==> config.mk <==
export PLATFORM = ihp-sg13g2
export DESIGN_NAME = ram_march_driver
export DESIGN_NICKNAME = d
export VERILOG_FILES = /design/src/rtl/ram_march_driver.sv
export SDC_FILE = /design/constraint.sdc
export NUM_CORES = 1
export LEC_CHECK = 0
export BUFFER_PORTS_ARGS = -buffer_cell sg13g2_buf_2
export CORE_MARGIN = 17
export CORE_UTILIZATION = 53
export CTS_CLUSTER_SIZE = 4
export DETAILED_ROUTE_END_ITERATION = 8
export HOLD_SLACK_MARGIN = 0.03
export PLACE_DENSITY = 0.77
export SLEW_MARGIN = 20
export SYNTH_ARGS = -nofsm -noshare
export SYNTH_HDL_FRONTEND = slang
export SYNTH_SLANG_ARGS = --single-unit
==> constraint.sdc <==
create_clock -name clk -period 2.93 [get_ports clk]
set_clock_uncertainty 0.05 [all_clocks]
set_input_delay 0.4395 -clock clk [delete_from_list [all_inputs] [get_ports clk]]
set_output_delay 0.4395 -clock clk [all_outputs]
set_load 0.01 [all_outputs]
==> src/rtl/ram_march_driver.sv <==
// rtl/ram_march_driver.sv - four-pass RAM march sequencer with aligned expected data and failure counting
// Walks WRITE/READ/DRAIN per pass; read slots travel through valid pipelines so error pulses are only counted for real reads.
module ram_march_driver #(
  parameter int ADDR_WIDTH       = 8,
  parameter int DATA_WIDTH       = 8,
  parameter int READ_LATENCY     = 2,
  parameter int CHECK_LATENCY    = 3,
  parameter int FAIL_COUNT_WIDTH = 16
) (
  input  logic                        clk,
  input  logic                        reset_n,
  input  logic                        start,
  output logic [ADDR_WIDTH-1:0]       ram_addr,
  output logic [DATA_WIDTH-1:0]       ram_wdata,
  output logic                        ram_we,
  output logic [DATA_WIDTH-1:0]       expected,
  input  logic                        error,
  output logic                        busy,
  output logic                        done,
  output logic [1:0]                  pass,
  output logic [FAIL_COUNT_WIDTH-1:0] fail_count
);

  typedef enum logic [2:0] {S_IDLE, S_WRITE, S_READ, S_DRAIN, S_DONE} state_t;

  localparam int DRAIN_CYCLES = READ_LATENCY + CHECK_LATENCY;
  localparam int DCW          = $clog2(DRAIN_CYCLES);
  localparam logic [ADDR_WIDTH-1:0] LAST_ADDR = '1;
  localparam logic [DCW-1:0]        LAST_DRAIN = DCW'(DRAIN_CYCLES - 1);

  state_t                        state_q;
  logic [ADDR_WIDTH-1:0]         ram_addr_q;
  logic [DATA_WIDTH-1:0]         ram_wdata_q;
  logic                          ram_we_q;
  logic                          busy_q;
  logic                          done_q;
  logic [1:0]                    pass_q;
  logic [FAIL_COUNT_WIDTH-1:0]   fail_count_q;
  logic [DCW-1:0]                drain_cnt_q;
  logic [DATA_WIDTH-1:0]         rd_data_q  [READ_LATENCY];
  logic                          rd_valid_q [READ_LATENCY];
  logic                          chk_valid_q[CHECK_LATENCY];

  function automatic logic [DATA_WIDTH-1:0] pattern(input logic [1:0] p,
                                                    input logic [ADDR_WIDTH-1:0] a);
    logic [DATA_WIDTH-1:0] alt;
    logic [DATA_WIDTH-1:0] addr_ext;
    for (int i = 0; i < DATA_WIDTH; i++) alt[i] = (i % 2 == 0);
    addr_ext = DATA_WIDTH'(a);
    case (p)
      2'd0:    return alt;
      2'd1:    return ~alt;
      2'd2:    return addr_ext;
      default: return ~addr_ext;
    endcase
  endfunction

  always_ff @(posedge clk or negedge reset_n) begin
    if (!reset_n) begin
      state_q      <= S_IDLE;
      ram_addr_q   <= '0;
      ram_wdata_q  <= '0;
      ram_we_q     <= 1'b0;
      busy_q       <= 1'b0;
      done_q       <= 1'b0;
      pass_q       <= 2'd0;
      fail_count_q <= '0;
      drain_cnt_q  <= '0;
      for (int k = 0; k < READ_LATENCY; k++) begin
        rd_data_q[k]  <= '0;
        rd_valid_q[k] <= 1'b0;
      end
      for (int k = 0; k < CHECK_LATENCY; k++) chk_valid_q[k] <= 1'b0;
    end else begin
      // Read slot pipeline: the last stage is the expected value itself.
      rd_valid_q[0] <= (state_q == S_READ);
      rd_data_q[0]  <= (state_q == S_READ) ? pattern(pass_q, ram_addr_q) : '0;
      for (int k = 1; k < READ_LATENCY; k++) begin
        rd_valid_q[k] <= rd_valid_q[k-1];
        rd_data_q[k]  <= rd_data_q[k-1];
      end
      chk_valid_q[0] <= rd_valid_q[READ_LATENCY-1];
      for (int k = 1; k < CHECK_LATENCY; k++) chk_valid_q[k] <= chk_valid_q[k-1];

      if (error && chk_valid_q[CHECK_LATENCY-1] && (fail_count_q != '1))
        fail_count_q <= fail_count_q + 1'b1;

      case (state_q)
        S_IDLE, S_DONE: begin
          if (start) begin
            state_q      <= S_WRITE;
            pass_q       <= 2'd0;
            fail_count_q <= '0;
            ram_addr_q   <= '0;
            ram_we_q     <= 1'b1;
            ram_wdata_q  <= pattern(2'd0, '0);
            busy_q       <= 1'b1;
            done_q       <= 1'b0;
          end
        end
        S_WRITE: begin
          if (ram_addr_q == LAST_ADDR) begin
            state_q     <= S_READ;
            ram_addr_q  <= '0;
            ram_we_q    <= 1'b0;
            ram_wdata_q <= '0;
          end else begin
            ram_addr_q  <= ram_addr_q + 1'b1;
            ram_wdata_q <= pattern(pass_q, ram_addr_q + 1'b1);
          end
        end
        S_READ: begin
          if (ram_addr_q == LAST_ADDR) begin
            state_q     <= S_DRAIN;
            ram_addr_q  <= '0;
            drain_cnt_q <= '0;
          end else begin
            ram_addr_q <= ram_addr_q + 1'b1;
          end
        end
        S_DRAIN: begin
          if (drain_cnt_q == LAST_DRAIN) begin
            if (pass_q != 2'd3) begin
              state_q     <= S_WRITE;
              pass_q      <= pass_q + 2'd1;
              ram_addr_q  <= '0;
              ram_we_q    <= 1'b1;
              ram_wdata_q <= pattern(pass_q + 2'd1, '0);
            end else begin
              state_q <= S_DONE;
              busy_q  <= 1'b0;
              done_q  <= 1'b1;
            end
          end else begin
            drain_cnt_q <= drain_cnt_q + 1'b1;
          end
        end
        default: state_q <= S_IDLE;
      endcase
    end
  end

  assign ram_addr   = ram_addr_q;
  assign ram_wdata  = ram_wdata_q;
  assign ram_we     = ram_we_q;
  assign expected   = rd_data_q[READ_LATENCY-1];
  assign busy       = busy_q;
  assign done       = done_q;
  assign pass       = pass_q;
  assign fail_count = fail_count_q;

endmodule

==> results of run 1 <==
## through the flow
stage / util, % / std cells
after floorplan: - / 331
after global placement: 57.7 / 380
after detailed placement: 57.7 / 380
after CTS: 61.4 / 397
after global routing: 61.4 / 397
final: 61.4 / 397
## power by group through the flow
stage	clock network (mW)	logic [mW]	registers, mW
detailed placement	0	0.0149	1.17
floorplan	0	0.0000334	1.17
CTS	0.641	0.0149	1.16
global route	0.679	0.0164	1.15
finish	0.633	0.0147	1.16
global placement	0	0.0144	1.17
## layout make-up
type / instances / area, um^2 / share of cell area [%]
Timing Repair Buffer: 72 / 610 / 9.39
Inverter: 16 / 87.1 / 1.34
Clock buffer: 17 / 392 / 6.03
Multi-Input combinational cell: 228 / 2270 / 35.0
Sequential cell: 64 / 3140 / 48.3
## state kept, by name, summed over array words and instances, names as in the netlist
name and cells:
done 1, state_q 3, fail_count 16, rd_data_q 8, pass 2, busy 1
chk_valid_q 3, ram_we 1, ram_wdata 8, ram_addr 8, drain_cnt_q 3, expected 8
rd_valid_q 2
## placed cells by master, fill, tap and decap left out
cell and n:
a21o_1 10, a21oi_1 18, a221oi_1 3, a22oi_1 8, and2_1 10, and3_1 5, and4_1 4, buf_1 24
buf_2 48, buf_4 1, buf_8 16, dfrbpq_1 64, inv_1 16, mux2_1 3, nand2_1 27, nand2b_1 9
nand3_1 10, nand3b_1 2, nand4_1 9, nor2_1 42, nor2b_1 5, nor3_1 10, nor3_2 1, nor4_1 4
o21ai_1 19, or3_1 1, or4_1 2, xnor2_1 16, xor2_1 10
## metal layers
metal	track usage, %	routed length, um	up-vias	share of wire, %
Metal5	0	0	-	0
Metal4	0	109	0	1.2
Metal3	11.4	4250	39	46
Metal2	17.4	4800	1077	52
Metal1	-	-	1305	-
## cells by family (layout without fill, tap and decap cells)
logic type | count (synthesis) | in the layout
simple gates | 141 | 141
flops | 64 | 64
compound gates | 58 | 58
buf+inv | 39 | 105
xor+xnor | 26 | 26
mux | 3 | 3
## final timing paths
path / endpoint / slack (ns)
worst max-delay path: pass[0] / 1.51
worst min-delay path: expected[7]$_DFF_PN0_ / 0.14
worst max register to register: ram_addr[4]$_DFFE_PN0P_ / 1.55
worst min register to register: expected[7]$_DFF_PN0_ / 0.14
max in group asynchronous: fail_count[6]$_DFF_PN0_ / 1.90
min in group asynchronous: rd_data_q[13]$_DFF_PN0_ / 0.27
==> impl_results.md, run 1 <==
- R2R cell count: 7
- Setup violations, final: 0
- Clock Power Share: 35.1%
- Critical Path Sink Type: output port
- Clock sinks: 64
- Nets: 403
- Worst Path Buf+Inv: 2
- P_leak: 287 nW
- Sequential power share: 64.1%
- Placed Instance Area: 6100 um^2
- Post-CTS setup buffer count: 0
- Worst Tran Pin Value: 0.289 ns
- Dominant cell type by area after synthesis: dfrbpq_1
- Avg Cell Area, Syn: 17.3 um^2
- Htree depth: 4
- #FFs+latches synth: 64
- Worst-path clk slew: 0.03 ns
- Synth warn: 1
- Final setup margin: 1.51 ns
- Final Cycle Share: 48.5%
- Pre-antenna DRT Iters: 4
- Final hold slack: 0.142 ns
- Seq/Total Area, Yosys: 54.7%
- Fin. max-slew vios: 0
- Placer Congestion: 0.474
- Syn nets: 335
- ANT nets after route: 0
- Mean number of vias per cell: 6.10
- Die span in y: 138 um
- Worst path depth: 2
- Mux share of post-synthesis cell area: 0.950%
- CP Launch Type: register
- Distinct cells, synth: 28
- Hold path depth: 0
- DRC violations left: 0
- Hold crit path type: register to register
- Complex-gate fraction of the synthesized area: 10.4%
- Final Total Pwr: 1.80 mW
- Synth cell count leaders: dfrbpq_1 (64), nor2_1 (42), nand2_1 (27)
- Slowest CP cell: dfrbpq_1
- IO Pins: 49
- Cts repair resizes: 0
- Synth area leaders: dfrbpq_1 (55%), nor2_1 (5.3%), xnor2_1 (4.1%), nand2_1 (3.4%), o21ai_1 (3.0%)
- Primary FF master, synth: dfrbpq_1
- Max Fclk: 0.704 GHz
- Setup WS pre-CTS: 1.55 ns
- Tmin final: 1.42 ns
- Final wirelength: 9.16 mm
- CP Data Arrival Time: 0.93 ns
- Crit. Startpoint: pass[0]$_DFFE_PN0P_
- Pint: 1.57 mW
- Gate power share: 0.8%
- Final Hold Viols: 0
- Max Buffers Root-to-Sink: 2
- GRT Total Usage: 7.01%
- Status: complete, but fails checks
- CTS Buf Count: 17
- Failing checks: fanout limit
- Net Sw Frac: 13.0%
- CTS tree: built
- CORE AREA: 10600 um^2
- Most common cell in the netlist: dfrbpq_1
- First-pass GRT wire length: 15.3 mm
- Design area: 6500 um^2
- Post-Syn Area: 5730 um^2
- Clk root buf: buf_4
- Port Buffers: 48
- Slew Limit Headroom: 88.5%
- VDD IR max: 4.64 mV
- Xor/xnor share of the synthesized area: 6.59%
- Switching Power: 0.234 mW
- Max_cap viols: 0
- Setup TNS: 0 ns
- Routed len/inst: 23.1 um
- Simple-Gate Fraction of Synth Area: 21.8%
- Die Area: 19000 um^2
- Starting Density: 54.1%
- Vias post-DR: 2421
- Slowest Stage Delay on Critical Path: 0.27 ns
- Fill cell count: 569
- Pins over their fanout limit: 1
- DR iter-0 viols: 134
- RSZ-0062 raised after global routing: false
- Hold buffers post-CTS: 0
- Pin count of the biggest net entering global routing: 17
- Largest family of logic cells by synthesized area: simple AND/OR/NAND/NOR gates
- HP Start: rd_data_q[15]$_DFF_PN0_
- PD cells: 278 nW/um^2
- Syn Inst Count: 331
- Share of cells above drive strength 1: 16.6%
- Top cell type's share of synthesized area: 54.7%
- Crit-path max FO: 8
- Row cnt: 27
- TAP cells: 0
- Skew-Pair Late Insertion Delay: 0.32 ns
- Global route total overflow: 0
- Data required, critical path: 2.44 ns
- CP cell instances: buf_1, buf_2
- Worst Path Class, Setup: register to output port
- # diodes: 0
- Die X: 138 um
- Vias in the first global route: 2539
- R2r startpoint: state_q[0]$_DFFE_PN0P_
- Area Growth Syn to Fin: 13.4%
- Initial antenna violation count: 0
- Post-DP HPWL: 7.10 mm
- CP top delay family: buffers and inverters
No activity file was read; power rests on OpenSTA's default activity.
==> run 2: changes to the inputs <==
ABC_AREA = 1   (was default)
CORE_UTILIZATION = 51   (was 53)
PLACE_DENSITY = 0.78   (was 0.77)
clock period = 1.3 ns   (was 2.93 ns; I/O delays follow)
==> impl_results.md, run 2 <==
- Status: complete, but fails checks (unchanged)
- Failing checks: fanout limit, setup timing (was fanout limit)
- Final Total Pwr: 6.99 mW (was 1.80 mW)
- Slew Limit Headroom: 90.7% (was 88.5%)
- Port Buffers: 48 (unchanged)
- Slowest Stage Delay on Critical Path: 0.20 ns (was 0.27 ns)
- DR iter-0 viols: 167 (was 134)
- Vias in the first global route: 2687 (was 2539)
- Die Area: 18500 um^2 (was 19000 um^2)
- Sequential power share: 49.5% (was 64.1%)
- Placer Congestion: 0.471 (was 0.474)
- Global route total overflow: 0 (unchanged)
- Hold crit path type: register to register (unchanged)
- Vias post-DR: 2656 (was 2421)
- Top cell type's share of synthesized area: 59.2% (was 54.7%)
- Most frequent cells in the layout: buf_1 (93), buf_2 (54), dfrbpq_1 (53) (was dfrbpq_1 (64), buf_2 (48), nor2_1 (42))
- Most frequent CP cell: nand3_1
- Dominant cell type by area after synthesis: dfrbpq_1 (unchanged)
- Critical Path Sink Type: register (was output port)
- Final Cycle Share: 108%
- # diodes: 0 (unchanged)
- P_leak: 232 nW (was 287 nW)
- DRC violations left: 0 (unchanged)
- TAP cells: 0 (unchanged)
- Distinct cells, synth: 26 (was 28)
- Row cnt: 26 (was 27)
- Max Fclk: 0.709 GHz
- Skew-Pair Late Insertion Delay: 0.34 ns (was 0.32 ns)
- Final Hold Viols: 0 (unchanged)
- PD cells: 998 nW/um^2 (was 278 nW/um^2)
- Worst Tran Pin Value: 0.233 ns (was 0.289 ns)
- Pins over their fanout limit: 1 (unchanged)
- Pre-antenna DRT Iters: 4 (unchanged)
- Setup WS pre-CTS: -0.0461 ns (was 1.55 ns)
- CTS Buf Count: 17 (unchanged)
- Clk root buf: buf_4 (unchanged)
- CTS tree: built (unchanged)
- ANT nets after route: 0 (unchanged)
- #FFs+latches synth: 64 (unchanged)
- Htree depth: 4 (unchanged)
- Net Sw Frac: 26.5% (was 13.0%)
- CP Launch Type: register (unchanged)
- RSZ-0062 raised after global routing: true (was false)
- Worst Path Class, Setup: register to register (was register to output port)
- VDD IR max: 12.1 mV (was 4.64 mV)
- Slowest CP cell: nand4_1 (was dfrbpq_1)
- Worst-path clk slew: 0.03 ns (about the same)
- Most common cell after layout, fill and taps aside: buf_1 (was dfrbpq_1)
- Synth area leaders: dfrbpq_1 (59%), inv_1 (5.1%), nand2_1 (4.5%), nor2_1 (4.5%), o21ai_1 (4.5%) (was dfrbpq_1 (55%), nor2_1 (5.3%), xnor2_1 (4.1%), nand2_1 (3.4%), o21ai_1 (3.0%))
- Mean number of vias per cell: 5.58 (was 6.10)
- Syn nets: 324 (was 335)
- Worst Path Buf+Inv: 1 (was 2)
- CP Data Arrival Time: 1.57 ns (was 0.93 ns)
- Tmin final: 1.41 ns
- Area Growth Syn to Fin: 32.2% (was 13.4%)
- Pin count of the biggest net entering global routing: 17 (unchanged)
- Setup violations, final: 8 (was 0)
- Share of cells above drive strength 1: 27.3% (was 16.6%)
- Post-DP HPWL: 7.25 mm (was 7.10 mm)
- Fin. max-slew vios: 0 (unchanged)
- Number of flip-flops in the largest register: 16 (unchanged)
- First-pass GRT wire length: 15.8 mm (was 15.3 mm)
- GRT Total Usage: 7.80% (was 7.01%)
- Max Buffers Root-to-Sink: 2 (unchanged)
- Die span in y: 136 um (was 138 um)
- Switching Power: 1.85 mW (was 0.234 mW)
- Pint: 5.14 mW (was 1.57 mW)
- Max_cap viols: 0 (unchanged)
- Most common cell in the netlist: dfrbpq_1 (unchanged)
- Post-Syn Area: 5300 um^2 (was 5730 um^2)
- Initial antenna violation count: 0 (unchanged)
- Syn Inst Count: 320 (was 331)
- CORE AREA: 9950 um^2 (was 10600 um^2)
- Final wirelength: 10.3 mm (was 9.16 mm)
- Fill cell count: 466 (was 569)
- Clock Power Share: 23.0% (was 35.1%)
- Avg Cell Area, Syn: 16.6 um^2 (was 17.3 um^2)
- IO Pins: 49 (unchanged)
- Routed len/inst: 21.6 um (was 23.1 um)
- Starting Density: 53.2% (was 54.1%)
- Core Util, Final: 70.3% (was 61.4%)
- Seq/Total Area, Yosys: 59.2% (was 54.7%)
- Final setup margin: -0.110 ns (was 1.51 ns)
- Nets: 470 (was 403)
- Primary FF master, synth: dfrbpq_1 (unchanged)
- Gate power share: 27.5% (was 0.8%)
- Crit-path max FO: 3 (was 8)
- Data required, critical path: 1.46 ns (was 2.44 ns)
- CP cell instances: nand3_1, nor2_2, nand3_1, nand4_1, nor3_2, nand3_1, nor3_2, buf_2, o21ai_1, a21oi_1 (was buf_1, buf_2)
- CP top delay family: simple AND/OR/NAND/NOR gates (was buffers and inverters)
- Die X: 136 um (was 138 um)
- Clock sinks: 64 (unchanged)
- Synth warn: 1 (unchanged)
- Synth cell count leaders: dfrbpq_1 (64), inv_1 (50), nand2_1 (33), nor2_1 (33), o21ai_1 (26) (was dfrbpq_1 (64), nor2_1 (42), nand2_1 (27))
-- run 2: changes by cell type in the layout (fill, tap and decap cells not counted), moves of 8 or more --
cell      before  now
a21o_1        10    2
and2_1        10    1
buf_1         24   93
dfrbpq_1      64   53
dfrbpq_2       0   11
inv_1         16   41
inv_2          0   12
nand2_2        0    8
nor2_1        42   21
nor2_2         0   14
-- run 2: power groups by stage --
stage	registers, mW	clock network [mW]	logic, mW
after floorplan	3.52	0	0.947
after global placement	3.46	0	1.71
after detailed placement	3.48	0	1.73
after CTS	3.45	1.63	1.78
after global routing	3.49	1.73	2.14
final	3.46	1.61	1.93
-- run 2: worst paths after layout --
path | start | end | slack, ns | cells past startpoint
max reg2reg | fail_count[3]$_DFF_PN0_ | fail_count[11]$_DFF_PN0_ | -0.11 | 10
max | fail_count[3]$_DFF_PN0_ | fail_count[11]$_DFF_PN0_ | -0.11 | 10
min | rd_data_q[12]$_DFF_PN0_ | expected[4]$_DFF_PN0_ | 0.14 | 0
max in group asynchronous | reset_n | fail_count[1]$_DFF_PN0_ | 0.37 | 4
min in group asynchronous | reset_n | ram_addr[1]$_DFFE_PN0P_ | 0.37 | 2
min reg2reg | rd_data_q[12]$_DFF_PN0_ | expected[4]$_DFF_PN0_ | 0.14 | 0
-- run 2: area by class of cell --
class | count | area (um^2) | share of cell area (%)
Multi-Input combinational cell | 190 | 1880 | 26.8
Timing Repair Buffer | 140 | 1180 | 16.9
Clock buffer | 29 | 479 | 6.84
Inverter | 53 | 310 | 4.43
Sequential cell | 64 | 3160 | 45.1
-- run 2: cell families (layout without fill, tap and decap cells) --
group / Yosys count / count (layout) / share of synthesized area (%)
compound gates: 63 / 63 / 11.5
buf+inv: 66 / 222 / 7.33
mux: 1 / 1 / 0.342
flops: 64 / 64 / 59.2
xor+xnor: 14 / 14 / 3.84
simple gates: 112 / 112 / 17.8
-- run 2: timing repair --
action	CTS	global route
setup endpoints to repair	18	37
endpoints found under the hold margin	3	0
pin swaps	5	10
resized for setup	9	28
setup buffers	12	11
hold buffers	2	0
-- run 2: worst register-to-register path, stage delays in order, from the launching register on --
cell,delay (ns)
dfrbpq_2,0.18
nand3_1,0.08
nor2_2,0.07
nand3_1,0.07
nand4_1,0.20
nor3_2,0.13
nand3_1,0.14
nor3_2,0.13
buf_2,0.12
o21ai_1,0.06
a21oi_1,0.07
-- run 2: per-layer routing --
layer	global-route usage, %	routed length [um]	share of wire [%]	vias to the layer above
Metal1	-	-	-	1384
Metal2	20.2	5690	55	1198
Metal3	11.8	4220	41	74
Metal4	0.128	347	3.4	0
Metal5	0	0	0	-
-- run 2: per-stage QoR --
| stage | area (um^2) | setup TNS, ns | std cells | hold WS, ns |
|---|---|---|---|---|
| after floorplan | 5320 | -0.0236 | 320 | 0.134 |
| after global placement | 6220 | -0.0135 | 427 | 0.135 |
| after detailed placement | 6220 | -0.0821 | 427 | 0.134 |
| after CTS | 6850 | -0.165 | 470 | 0.141 |
| after global routing | 7000 | -2.53 | 476 | 0.145 |
| final | 7000 | -0.419 | 476 | 0.143 |
==> run 3: changes to the inputs <==
CORE_UTILIZATION = 26   (was 51)
PLACE_DENSITY = default   (was 0.78)
==> impl_results.md, run 3 (synthesized netlist as in run 2, its figures left out) <==
- Final wirelength: 10.5 mm (was 10.3 mm)
- CTS tree: built (unchanged)
- Nets: 453 (was 470)
- Max_cap viols: 0 (unchanged)
- Skew-Pair Late Insertion Delay: 0.30 ns (was 0.34 ns)
- Final Hold Viols: 0 (unchanged)
- TAP cells: 0 (unchanged)
- Row cnt: 37 (was 26)
- CORE AREA: 19900 um^2 (was 9950 um^2)
- Initial antenna violation count: 0 (unchanged)
- Fill cell count: 1272 (was 466)
- Max Buffers Root-to-Sink: 2 (unchanged)
- Max Fclk: 0.706 GHz (was 0.709 GHz)
- Clk root buf: buf_8 (was buf_4)
- ANT nets after route: 0 (unchanged)
- Final hold slack: 0.0457 ns (was 0.143 ns)
- Die span in y: 177 um (was 136 um)
- CP cell instances: nand3_1, inv_1, nand4_1, nor3_2, nand3_1, nor3_2, nand3_1, nand2b_1, nor2b_2 (was nand3_1, nor2_2, nand3_1, nand4_1, nor3_2, nand3_1, nor3_2, buf_2, o21ai_1, a21oi_1)
- Vias post-DR: 2568 (was 2656)
- Most frequent cells in the layout: buf_1 (80), dfrbpq_1 (53), buf_2 (53) (was buf_1 (93), buf_2 (54), dfrbpq_1 (53))
- Area Growth Syn to Fin: 36.3% (was 32.2%)
- Worst Tran Pin Value: 0.232 ns (was 0.233 ns)
- Final setup margin: -0.117 ns (was -0.110 ns)
- PD cells: 1110 nW/um^2 (was 998 nW/um^2)
- Design area: 7220 um^2 (was 7000 um^2)
- R2r startpoint: fail_count[3]$_DFF_PN0_ (unchanged)
- Core Util, Final: 36.3% (was 70.3%)
- # diodes: 0 (unchanged)
- Slew Limit Headroom: 90.7% (about the same)
- Port Buffers: 48 (unchanged)
- RSZ-0062 raised after global routing: true (unchanged)
- Post-DP HPWL: 7.99 mm (was 7.25 mm)
- CP Launch Type: register (unchanged)
- Failing checks: fanout limit, setup timing (unchanged)
- Clock sinks: 64 (unchanged)
- DR iter-0 viols: 132 (was 167)
- Setup violations, final: 4 (was 8)
- Status: complete, but fails checks (unchanged)
- Pin count of the biggest net entering global routing: 17 (unchanged)
- Slowest CP cell: dfrbpq_2 (was nand4_1)
- Hold crit path type: input port to register (was register to register)
- Die Area: 31200 um^2 (was 18500 um^2)
- CTS Buf Count: 17 (unchanged)
- HP Start: start (was rd_data_q[12]$_DFF_PN0_)
- Number of flip-flops in the largest register: 16 (unchanged)
- Crit. Startpoint: fail_count[3]$_DFF_PN0_ (unchanged)
- Htree depth: 4 (unchanged)
- Mean number of vias per cell: 5.56 (was 5.58)
- Vias in the first global route: 2639 (was 2687)
- Critical Path Sink Type: register (unchanged)
- Worst Path Class, Setup: register to register (unchanged)
- Placed Instance Area: 6180 um^2 (was 6220 um^2)
- Slowest Stage Delay on Critical Path: 0.19 ns (was 0.20 ns)
- Routed len/inst: 22.7 um (was 21.6 um)
- Share of cells above drive strength 1: 25.8% (was 27.3%)
- Pre-antenna DRT Iters: 4 (unchanged)
- Fin. max-slew vios: 0 (unchanged)
- Multi-input gate area: 1850 um^2 (was 1880 um^2)
- VDD IR max: 15.9 mV (was 12.1 mV)
- P_leak: 834 nW (was 232 nW)
- Worst-path clk slew: 0.03 ns (about the same)
- DRC violations left: 0 (unchanged)
- Most common cell after layout, fill and taps aside: buf_1 (unchanged)
- Placer Congestion: 0.466 (was 0.471)
- CP Data Arrival Time: 1.54 ns (was 1.57 ns)
- Crit-path max FO: 3 (unchanged)
- Hold buffers post-CTS: 0 (was 2)
- Starting Density: 26.7% (was 53.2%)
- Tmin final: 1.42 ns (was 1.41 ns)
- Global route total overflow: 0 (unchanged)
- Register area: 3160 um^2 (unchanged)
- Most frequent CP cell: nand3_1 (unchanged)
- Pins over their fanout limit: 1 (unchanged)
- Final Cycle Share: 109% (was 108%)
- Data required, critical path: 1.42 ns (was 1.46 ns)
- GRT Total Usage: 4.69% (was 7.80%)
- First-pass GRT wire length: 16.5 mm (was 15.8 mm)
- Die X: 177 um (was 136 um)
- IO Pins: 49 (unchanged)
[run 3: changes by cell type in the layout (fill, tap and decap cells not counted), sizes merged]
cell         delta
dlygate4sd3     -2
buf            -12
[run 3: stage by stage]
stage	TNS (ns)	total power, mW	cells	setup slack (ns)
finish	-0.265	8.04	462	-0.117
global route	-1.38	8.42	462	-0.216
CTS	-0.134	8.01	455	-0.0226
detailed placement	-0.0358	5.26	418	-0.0236
global placement	0	5.23	418	0.0245
floorplan	-0.0236	4.47	320	-0.0236
[run 3: critical path: cells and delay by family, from the launching register on]
| kind | cells | cell delay (ns) |
|---|---|---|
| buffers and inverters | 1 | 0.05 |
| and+or+nand+nor | 8 | 1.01 |
| DFF | 1 | 0.19 |
[run 3: routing by layer]
metal	vias up	wire length [um]	global-route usage, %
Metal5	-	0	0
Metal4	0	164	0
Metal3	38	4360	7.16
Metal2	1166	5950	12.1
Metal1	1364	-	-
[run 3: area by class of cell]
cell class                 instances  area share, %
clock buffer                      32           11.9
inverter                          53           4.19
multi-input combinational        190           25.5
sequential                        64           43.7
timing repair buffer             123           14.7
[run 3: report_power, final]
group          internal [mW]  switching (mW)
clock network           1.97           0.723
registers               3.32           0.135
logic                  0.775            1.11
[run 3: worst paths after layout]
| check | slack, ns | end | cells past startpoint |
|---|---|---|---|
| min reg2reg | 0.14 | chk_valid_q[0]$_DFF_PN0_ | 0 |
| max | -0.12 | fail_count[13]$_DFF_PN0_ | 9 |
| min | 0.05 | fail_count[14]$_DFF_PN0_ | 2 |
| max in group asynchronous | 0.71 | fail_count[7]$_DFF_PN0_ | 3 |
| max reg2reg | -0.12 | fail_count[13]$_DFF_PN0_ | 9 |
| min in group asynchronous | 0.09 | ram_addr[6]$_DFFE_PN0P_ | 1 |
[run 3: timing repair]
item,in CTS,in global routing
resized for setup,1,24
setup buffers,5,7
setup endpoints to repair,10,32
pin swaps,0,11
